### config.mk
export PLATFORM = ihp-sg13g2
export DESIGN_NAME = sbox_cfg_ctrl
export DESIGN_NICKNAME = d
export VERILOG_FILES = /design/src/rtl/sbox_cfg_ctrl.sv
export SDC_FILE = /design/constraint.sdc
export NUM_CORES = 1
export LEC_CHECK = 0
export BUFFER_PORTS_ARGS = -buffer_cell sg13g2_buf_4
export CAP_MARGIN = 10
export CORE_MARGIN = 22
export CORE_UTILIZATION = 25
export CTS_CLUSTER_SIZE = 6
export DETAILED_ROUTE_END_ITERATION = 6
export MAX_ROUTING_LAYER = Metal4
export RECOVER_POWER = 50
export SYNTH_ARGS = -nofsm -noshare
export SYNTH_HDL_FRONTEND = slang
export SYNTH_SLANG_ARGS = --single-unit
### constraint.sdc
create_clock -name clk -period 1.8 [get_ports clk]
set_clock_uncertainty 0.1 [all_clocks]
set_input_delay 0.36 -clock clk [delete_from_list [all_inputs] [get_ports clk]]
set_output_delay 0.36 -clock clk [all_outputs]
set_load 0.1 [all_outputs]
### src/rtl/sbox_cfg_ctrl.sv
// sbox_cfg_ctrl: serialises one 16-nibble S-box row into 16 edit-bus writes, stalling on DES activity.
// Optional permanent configuration lock enabled by defining SBOX_CFG_LOCK_EN.
module sbox_cfg_ctrl (
  input  logic        clk,
  input  logic        rst_n,
  input  logic        i_row_valid,
  output logic        o_row_ready,
  input  logic [63:0] i_row_data,
  input  logic [2:0]  i_sbox_sel,
  input  logic [1:0]  i_row_sel,
  input  logic        i_des_busy,
  input  logic        i_lock,
  output logic        edit_sbox,
  output logic [3:0]  new_sbox_val,
  output logic [2:0]  sbox_sel,
  output logic [1:0]  row_sel,
  output logic [3:0]  col_sel,
  output logic        o_cfg_busy,
  output logic        o_done,
  output logic        o_locked
);
  typedef enum logic [1:0] {IDLE, WAIT, WRITE, DONE} state_t;
  state_t state, state_n;
  logic [63:0] data, src_data;
  logic [2:0]  sbox, src_sbox;
  logic [1:0]  row, src_row;
  logic [4:0]  cnt;
  logic        rdy, take, issue, lock_n;
  assign take        = i_row_valid & rdy;
  assign o_row_ready = rdy;
  assign o_cfg_busy  = state != IDLE;
  assign o_done      = state == DONE;
  // The first write may issue in the handshake cycle, before the row is captured
  assign src_data = state == IDLE ? i_row_data : data;
  assign src_sbox = state == IDLE ? i_sbox_sel : sbox;
  assign src_row  = state == IDLE ? i_row_sel  : row;
  always_comb begin
    state_n = state;
    issue   = 1'b0;
    case (state)
      IDLE: begin
        state_n = take ? (i_des_busy ? WAIT : WRITE) : IDLE;
        issue   = take & ~i_des_busy;
      end
      WAIT: begin
        state_n = i_des_busy ? WAIT : WRITE;
        issue   = ~i_des_busy;
      end
      WRITE: begin
        state_n = cnt[4] ? DONE : WRITE;
        issue   = ~cnt[4] & ~i_des_busy;
      end
      default: state_n = IDLE;
    endcase
  end
  always_ff @(posedge clk or negedge rst_n) begin
    if (!rst_n) begin
      state        <= IDLE;
      cnt          <= 5'd0;
      rdy          <= 1'b0;
      data         <= 64'd0;
      sbox         <= 3'd0;
      row          <= 2'd0;
      edit_sbox    <= 1'b0;
      new_sbox_val <= 4'd0;
      sbox_sel     <= 3'd0;
      row_sel      <= 2'd0;
      col_sel      <= 4'd0;
    end else begin
      state        <= state_n;
      cnt          <= state == DONE ? 5'd0 : cnt + 5'(issue);
      rdy          <= state_n == IDLE && !lock_n;
      data         <= take ? i_row_data : data;
      sbox         <= take ? i_sbox_sel : sbox;
      row          <= take ? i_row_sel : row;
      edit_sbox    <= issue;
      new_sbox_val <= issue ? src_data[{cnt[3:0], 2'b00} +: 4] : 4'd0;
      sbox_sel     <= issue ? src_sbox : 3'd0;
      row_sel      <= issue ? src_row : 2'd0;
      col_sel      <= issue ? cnt[3:0] : 4'd0;
    end
  end
`ifdef SBOX_CFG_LOCK_EN
  logic lock;
  assign lock_n   = lock | i_lock;
  assign o_locked = lock & (state == IDLE);
  always_ff @(posedge clk or negedge rst_n) begin
    if (!rst_n) lock <= 1'b0;
    else        lock <= lock_n;
  end
`else
  assign lock_n   = i_lock & 1'b0;
  assign o_locked = 1'b0;
`endif
endmodule

### ihp-sg13g2_excerpts/config.mk
# Excerpt of ihp-sg13g2/config.mk
# A value set with ?= is a default, which the design's own settings replace.
export DONT_USE_CELLS += \
sg13g2_lgcp_1 \
sg13g2_sighold \
sg13g2_slgcp_1 \
sg13g2_dfrbp_2
export MIN_ROUTING_LAYER    ?= Metal2
export MAX_ROUTING_LAYER    ?= Metal5
### ihp-sg13g2_excerpts/tech.lef
# Excerpt of ihp-sg13g2/lef/sg13g2_tech.lef
LAYER Metal1
  TYPE ROUTING ;
  DIRECTION HORIZONTAL ;
  PITCH 0.42 ;
  WIDTH 0.16 ;
END Metal1
LAYER Metal2
  TYPE ROUTING ;
  DIRECTION VERTICAL ;
  PITCH 0.48 ;
  WIDTH 0.20 ;
END Metal2
LAYER Metal3
  TYPE ROUTING ;
  DIRECTION HORIZONTAL ;
  PITCH 0.42 ;
  WIDTH 0.20 ;
END Metal3
LAYER Metal4
  TYPE ROUTING ;
  DIRECTION VERTICAL ;
  PITCH 0.48 ;
  WIDTH 0.20 ;
END Metal4
LAYER Metal5
  TYPE ROUTING ;
  DIRECTION HORIZONTAL ;
  PITCH 0.42 ;
  WIDTH 0.20 ;
END Metal5
# Excerpt of ihp-sg13g2/lef/sg13g2_stdcell.lef
SITE CoreSite
  CLASS CORE ;
  SIZE 0.48 BY 3.78 ;
END CoreSite
### ihp-sg13g2_excerpts/setRC.tcl
# Excerpt of ihp-sg13g2/setRC.tcl
# kohm/um and pF/um, for estimates until the routed wires are extracted.
set_layer_rc -layer Metal2 -resistance 2.53519E-03 -capacitance 1.69121E-04
set_layer_rc -layer Metal3 -resistance 1.54329E-03 -capacitance 1.82832E-04
set_layer_rc -layer Metal4 -resistance 6.31424E-04 -capacitance 1.66454E-04
set_layer_rc -layer Metal5 -resistance 6.84051E-04 -capacitance 8.57431E-05
set_wire_rc -signal -resistance 2.07259E-03 -capacitance 1.73072E-04
set_wire_rc -clock -resistance 2.48603E-03 -capacitance 1.44812E-04
### ihp-sg13g2_excerpts/cells.lib
/* Excerpt of the cell library that the flow read, with its values unchanged. It holds, for a
   selection of cell families, the type with the most instances after synthesis. Some cells of the
   worst setup path after synthesis are included. Some of that path's arcs have their delay table,
   with only the index points near the path's slews and loads. Of an arc's conditions, only those
   that set its delay on the path are kept. Other cells, attributes and tables are omitted. */
/* ihp-sg13g2/lib/sg13g2_stdcell_typ_1p20V_25C.lib */
library (sg13g2_stdcell_typ_1p20V_25C) {
  delay_model : table_lookup;
  capacitive_load_unit (1,pf);
  leakage_power_unit : "1pW";
  time_unit : "1ns";
  voltage_unit : "1V";
  nom_temperature : 25;
  nom_voltage : 1.2;
  operating_conditions (sg13g2_stdcell_typ_1p20V_25C) {
    process : 1;
    temperature : 25;
    voltage : 1.2;
  }
  lu_table_template (TIMING_DELAY_7x7ds1) {
    variable_1 : input_net_transition;
    variable_2 : total_output_net_capacitance;
  }
  cell (sg13g2_a21oi_2) {
    area : 14.5152;
    pin (Y) {
      direction : "output";
      function : "!((A1*A2)+B1)";
      max_capacitance : 0.6;
      timing () {
        related_pin : "A2";
        timing_sense : negative_unate;
        timing_type : combinational;
        cell_fall (TIMING_DELAY_7x7ds1) {
          index_1 ("0.3294, 0.6408, 1.263");
          index_2 ("0.001, 0.0468");
          values ( \
            "0.11129, 0.26087", \
            "0.144108, 0.344108", \
            "0.187736, 0.467709" \
          );
        }
      }
    }
    pin (A1) {
      direction : "input";
      capacitance : 0.00581304;
      rise_capacitance : 0.00575811;
      fall_capacitance : 0.00586796;
    }
    pin (A2) {
      direction : "input";
      capacitance : 0.00608028;
      rise_capacitance : 0.00617136;
      fall_capacitance : 0.0059892;
    }
    pin (B1) {
      direction : "input";
      capacitance : 0.00564011;
      rise_capacitance : 0.00578165;
      fall_capacitance : 0.00549856;
    }
  }
  cell (sg13g2_buf_4) {
    area : 14.5152;
    pin (X) {
      direction : "output";
      function : "A";
      max_capacitance : 1.2;
      timing () {
        related_pin : "A";
        timing_sense : positive_unate;
        timing_type : combinational;
        cell_fall (TIMING_DELAY_7x7ds1) {
          index_1 ("0.0186, 0.0966, 0.174");
          index_2 ("0.001, 0.0936, 0.156");
          values ( \
            "0.0624446, 0.126646, 0.162059", \
            "0.0998451, 0.165055, 0.200625", \
            "0.124525, 0.191821, 0.227359" \
          );
        }
      }
    }
    pin (A) {
      direction : "input";
      capacitance : 0.00370215;
      rise_capacitance : 0.0038592;
      fall_capacitance : 0.00354511;
    }
  }
  cell (sg13g2_dfrbpq_1) {
    area : 48.9888;
    cell_leakage_power : 510.516;
    pin (Q) {
      direction : "output";
      function : "IQ";
      max_capacitance : 0.3;
    }
    pin (CLK) {
      direction : "input";
      capacitance : 0.00276968;
      rise_capacitance : 0.00296935;
      fall_capacitance : 0.00253673;
    }
    pin (D) {
      direction : "input";
      capacitance : 0.00141962;
      rise_capacitance : 0.00140953;
      fall_capacitance : 0.00142972;
    }
    pin (RESET_B) {
      direction : "input";
      capacitance : 0.00508666;
      rise_capacitance : 0.00509659;
      fall_capacitance : 0.00507838;
    }
    ff (IQ,IQN) {
      clear : "RESET_B'";
      clocked_on : "CLK";
      next_state : "D";
    }
  }
  cell (sg13g2_inv_4) {
    area : 10.8864;
    pin (Y) {
      direction : "output";
      function : "!(A)";
      max_capacitance : 1.2;
      timing () {
        related_pin : "A";
        timing_sense : negative_unate;
        timing_type : combinational;
        cell_rise (TIMING_DELAY_7x7ds1) {
          index_1 ("0.0186, 0.0966, 0.174");
          index_2 ("0.001, 0.0936");
          values ( \
            "0.01671, 0.0844096", \
            "0.031066, 0.126824", \
            "0.0379709, 0.16034" \
          );
        }
      }
    }
    pin (A) {
      direction : "input";
      capacitance : 0.0112211;
      rise_capacitance : 0.0114223;
      fall_capacitance : 0.0110198;
    }
  }
  cell (sg13g2_mux2_1) {
    area : 18.144;
    cell_leakage_power : 246.339;
    pin (X) {
      direction : "output";
      function : "(!S*A0)+(S*A1)";
      max_capacitance : 0.3;
    }
    pin (A0) {
      direction : "input";
      capacitance : 0.00278055;
      rise_capacitance : 0.00282301;
      fall_capacitance : 0.00273808;
    }
    pin (A1) {
      direction : "input";
      capacitance : 0.00288461;
      rise_capacitance : 0.0029269;
      fall_capacitance : 0.00284232;
    }
    pin (S) {
      direction : "input";
      capacitance : 0.00505031;
      rise_capacitance : 0.00509659;
      fall_capacitance : 0.00500403;
    }
  }
  cell (sg13g2_nand2b_1) {
    area : 9.072;
    cell_leakage_power : 128.618;
    pin (Y) {
      direction : "output";
      function : "!(!A_N*B)";
      max_capacitance : 0.3;
    }
    pin (A_N) {
      direction : "input";
      capacitance : 0.00224218;
      rise_capacitance : 0.0022721;
      fall_capacitance : 0.00221226;
    }
    pin (B) {
      direction : "input";
      capacitance : 0.00302537;
      rise_capacitance : 0.00314371;
      fall_capacitance : 0.00290704;
    }
  }
  cell (sg13g2_nand4_1) {
    area : 10.8864;
    pin (Y) {
      direction : "output";
      function : "!(A*B*C*D)";
      max_capacitance : 0.3;
      timing () {
        related_pin : "C";
        timing_sense : negative_unate;
        timing_type : combinational;
        cell_fall (TIMING_DELAY_7x7ds1) {
          index_1 ("0.0186, 0.0966, 0.174");
          index_2 ("0.001, 0.0234, 0.039");
          values ( \
            "0.0791897, 0.257114, 0.379621", \
            "0.10484, 0.287102, 0.410026", \
            "0.122763, 0.31317, 0.436788" \
          );
        }
      }
    }
    pin (A) {
      direction : "input";
      capacitance : 0.00287103;
      rise_capacitance : 0.00290247;
      fall_capacitance : 0.00283958;
    }
    pin (B) {
      direction : "input";
      capacitance : 0.00301034;
      rise_capacitance : 0.00310698;
      fall_capacitance : 0.00291369;
    }
    pin (C) {
      direction : "input";
      capacitance : 0.00302907;
      rise_capacitance : 0.00313842;
      fall_capacitance : 0.00291972;
    }
    pin (D) {
      direction : "input";
      capacitance : 0.00299934;
      rise_capacitance : 0.00312127;
      fall_capacitance : 0.00287742;
    }
  }
  cell (sg13g2_nor2_1) {
    area : 7.2576;
    pin (Y) {
      direction : "output";
      function : "!(A+B)";
      max_capacitance : 0.3;
      timing () {
        related_pin : "B";
        timing_sense : negative_unate;
        timing_type : combinational;
        cell_rise (TIMING_DELAY_7x7ds1) {
          index_1 ("0.0186, 0.0966");
          index_2 ("0.001, 0.0234");
          values ( \
            "0.0354437, 0.167884", \
            "0.0583183, 0.203188" \
          );
        }
      }
    }
    pin (A) {
      direction : "input";
      capacitance : 0.00304068;
      rise_capacitance : 0.00301218;
      fall_capacitance : 0.00306918;
    }
    pin (B) {
      direction : "input";
      capacitance : 0.00291906;
      rise_capacitance : 0.00299277;
      fall_capacitance : 0.00284534;
    }
  }
  cell (sg13g2_or2_1) {
    area : 9.072;
    pin (X) {
      direction : "output";
      function : "(A+B)";
      max_capacitance : 0.3;
      timing () {
        related_pin : "B";
        timing_sense : positive_unate;
        timing_type : combinational;
        cell_fall (TIMING_DELAY_7x7ds1) {
          index_1 ("0.0186, 0.0966, 0.174");
          index_2 ("0.001, 0.0234");
          values ( \
            "0.0860163, 0.150795", \
            "0.117977, 0.183621", \
            "0.140645, 0.207804" \
          );
        }
      }
    }
    pin (A) {
      direction : "input";
      capacitance : 0.00246875;
      rise_capacitance : 0.0024593;
      fall_capacitance : 0.00247819;
    }
    pin (B) {
      direction : "input";
      capacitance : 0.00229712;
      rise_capacitance : 0.00234896;
      fall_capacitance : 0.00224527;
    }
  }
  cell (sg13g2_xor2_1) {
    area : 14.5152;
    pin (X) {
      direction : "output";
      function : "(A^B)";
      max_capacitance : 0.3;
      timing () {
        related_pin : "B";
        timing_sense : positive_unate;
        timing_type : combinational;
        when : "!A";
        cell_fall (TIMING_DELAY_7x7ds1) {
          index_1 ("0.0186, 0.0966, 0.174");
          index_2 ("0.001, 0.0234");
          values ( \
            "0.0809645, 0.141876", \
            "0.112178, 0.174534", \
            "0.133433, 0.197358" \
          );
        }
      }
    }
    pin (A) {
      direction : "input";
      capacitance : 0.00574527;
      rise_capacitance : 0.00581365;
      fall_capacitance : 0.00567688;
    }
    pin (B) {
      direction : "input";
      capacitance : 0.00513561;
      rise_capacitance : 0.00521677;
      fall_capacitance : 0.00505445;
    }
  }
}
# == Cells and area after synthesis, for the excerpt's cell types ==
# synth_cells_by_type
lib_cell,n,total_area_um2
dfrbpq_1,91,4458.0
mux2_1,82,1487.8
nand2b_1,17,154.2
nor2_1,9,65.3
or2_1,6,54.4
xor2_1,3,43.5
a21oi_2,2,29.0
buf_4,2,29.0
inv_4,1,10.9
nand4_1,1,10.9
types not in the excerpt (22),128,2124.5
total,342,8467.6

# == Cell delays on the worst setup path before layout ==
# Ideal clock, no wire load.
# synth_path_start
path_kind,reg-to-reg
launch_clk_at_ns,0.0000
# synth_arcs
lib_cell,pins,edges,input_transition_ns,load_pF,arc_delay_ns
dfrbpq_1,CLK->Q,rise->rise,0.0000,0.1093,0.4507
a21oi_2,A2->Y,rise->fall,0.4474,0.0116,0.1628
mux2_1,A0->X,fall->fall,0.1039,0.0022,0.1353
or2_1,B->X,fall->fall,0.0350,0.0036,0.1001
buf_4,A->X,fall->fall,0.0298,0.0426,0.0967
inv_4,A->Y,fall->rise,0.0469,0.0261,0.0430
nand4_1,C->Y,rise->fall,0.0386,0.0050,0.1182
xor2_1,B->X,fall->fall,0.1003,0.0028,0.1183
nor2_1,B->Y,fall->rise,0.0524,0.0014,0.0479
# synth_capture
arrival_ns,1.2730
required_ns,1.5672
path_slack_ns,0.2942

==> out/metrics.yaml <==
outcome: "finished, violations left"
violations: "max-fanout violations"
cts_max_level: 4
pwr-share-comb_pct: 35.1
internal_power_w: 0.00724
postCtsHoldBufs: 0
max_stage_delay_ns: 0.24
cts_tree: "done"
p_leak_nw: 1510
synth_area_per_cell_um2: 24.8
tapCellCount: 0
ios: 92
vias: 3099
period_share_pct: 90.5
ys_seq_elements: 91
drive_above_1_share_pct: 24.9
setup_tns_ns: 0
synth_top_cell_by_area: "dfrbpq_1"
swShare_pct: 26.8
grt_pass1_vias: 3479
cts_buffers: 17
ctsRootBufferMaster: "buf_8"
rows: 48
yosys_warnings: 1
final_nets: 556
path_cells: "nor2_2 -> inv_16 -> buf_1 -> buf_4"
hold_class: "input port to register"
grt_max_degree: 17
cp_max_fo: 8
crit_type: "register to output port"
cp-start-kind: "register"
grt_pass1_wl_um: 26700
required_ns: 1.34
clock_path_buffers: 2
hpwl_um: 14700
power_frac_clock_pct: 20.1
drt_first_pass_iters: 4
ys_seq_area_share_pct: 52.6
via_per_inst: 6.39
power.switching_w: 0.00266
synthesis.area_um2: 8470
drv_cap: 0
synth_area_leaders: "dfrbpq_1 53%, mux2_1 18%, mux4_1 11%"
cts_sinks: 91
place_ws_ns: 0.200
finalHoldViolCount: 0
setup_viol: 0
grt_overflow: 0
whs_path_depth: 3
worst_r2r_path_depth: 6
drv_fanout: 1
min_period_ns: 1.63
ir_drop_uv: 8340
clk_pin_slew_worst_paths_ns: 0.03
crit_slowest_cell: "dfrbpq_1"
arrival_ns: 1.17
slew_headroom_pct: 85.4
clock_latency_ns: 0.31
finalPower_w: 0.00990
end_kind: "output port"
tightest_slew_ns: 0.366
ant_nets: 0
n_fill_cell: 2120
fmax_mhz: 614
rsz0062_at_grt: "no"
fin_ws_ns: 0.171
drt_wl_total_um: 18100
antenna_found_initial: 0
fp.dieW_um: 228
wl_per_cell_um: 37.3
die_h_um: 228
slew_violations: 0
drt_iter0_drc: 90
p_seq_share_pct: 44.8
coreArea_um2: 33400
yosys.area.top_type_share_pct: 52.6
synth_cell_types: 32
area_growth_pct: 24.9
n_antenna_cell: 0
drc_errors: 0
die-area_um2: 52000
initial_utilization_pct: 25.4
grtUsageTotal_pct: 6.62
io_buffers: 89
p_per_area_nw_per_um2: 936
syn_nets: 416
cts_setup_buffers: 0
synthCells: 342
ctsResizeCount: 0
finalWeightedCongestion: 0.635
[worst paths after layout]
kind                          startpoint               to  slack [ns]
max reg2reg                     state[1]  new_sbox_val[2]        0.19
min reg2reg                       row[1]       row_sel[1]        0.21
min in group asynchronous          rst_n           cnt[4]        0.43
max                             state[1]       o_cfg_busy        0.17
max in group asynchronous          rst_n          data[8]        0.82
min                        i_sbox_sel[2]      sbox_sel[2]        0.14
[layout make-up]
class                   count  area, um2  share of cell area, %
clock buffers              17        749                   7.09
clock inverters             5       27.2                  0.257
inverters                   2       45.4                  0.429
multi-input cells         219       3510                   33.2
flip-flops and latches     91       4460                   42.2
tie cells                   1       7.26                 0.0686
repair buffers            150       1770                   16.8
[power groups by stage]
stage / logic, W / clock network (W) / registers, W
detailed placement: 0.00351 / 0 / 0.00447
floorplan: 0.00250 / 0 / 0.00469
finish: 0.00347 / 0.00199 / 0.00444
global route: 0.00373 / 0.00211 / 0.00451
global placement: 0.00346 / 0 / 0.00443
CTS: 0.00352 / 0.00203 / 0.00445
[layer usage]
| layer | vias up | track usage, % | routed length [um] |
|---|---|---|---|
| Metal3 | 32 | 7.52 | 7820 |
| Metal1 | 1625 | - | - |
| Metal2 | 1442 | 12.1 | 10100 |
| Metal5 | - | - | 0 |
| Metal4 | 0 | 0.0171 | 129 |
[cell usage after synthesis, drive strengths merged]
cell / count
dfrbpq: 91
mux2: 82
buf: 29
mux4: 25
a21oi: 17
nand2b: 17
nand2: 16
o21ai: 14
nor2: 10
and2: 6
nor2b: 6
or2: 6
a22oi: 5
nor3: 3
xor2: 3
a221oi: 2
inv: 2
nor4: 2
xnor2: 2
nand3: 1
nand3b: 1
nand4: 1
tielo: 1
[flip-flops by register name, indices dropped and copies added (netlist names)]
name,flops
cnt,5
col_sel,4
data,64
edit_sbox,1
new_sbox_val,4
o_row_ready,1
row,2
row_sel,2
sbox,3
sbox_sel,3
state,2
[placed cells by master, fill, tap and decap left out, types with 9 or more instances in the layout]
master    count
nor2_1        9
mux4_1       25
o21ai_1      14
mux2_1       82
dfrbpq_1     91
a21oi_1      16
buf_16       16
buf_1        56
nand2_1      16
buf_4        89
nand2b_1     17
[logic make-up after synthesis]
kind of cell              after synthesis  synth area share, %
DFF                                    91                 52.6
AOI/OAI and AO/OA                      38                 4.43
other                                   1               0.0857
and+or+nand+nor                        69                 7.46
buffers and inverters                  31                 5.70
muxes                                 107                 28.8
xor gates and xnor gates                5                0.857
[worst max-delay path, delay by kind of cell (launching register included)]
family        cells  cell delay (ns)
buf+inv           3             0.38
simple gates      1             0.23
flops             1             0.24
[metrics by stage]
stage	instances	util, %	instance area, um2	hold WS [ns]
final	485	31.7	10600	0.136
after global routing	485	31.7	10600	0.0905
after CTS	485	31.8	10600	0.107
after detailed placement	463	29.4	9820	0.206
after global placement	463	29.4	9820	0.186
after floorplan	342	-	8470	0.175
(Power assumes the default switching activity.)
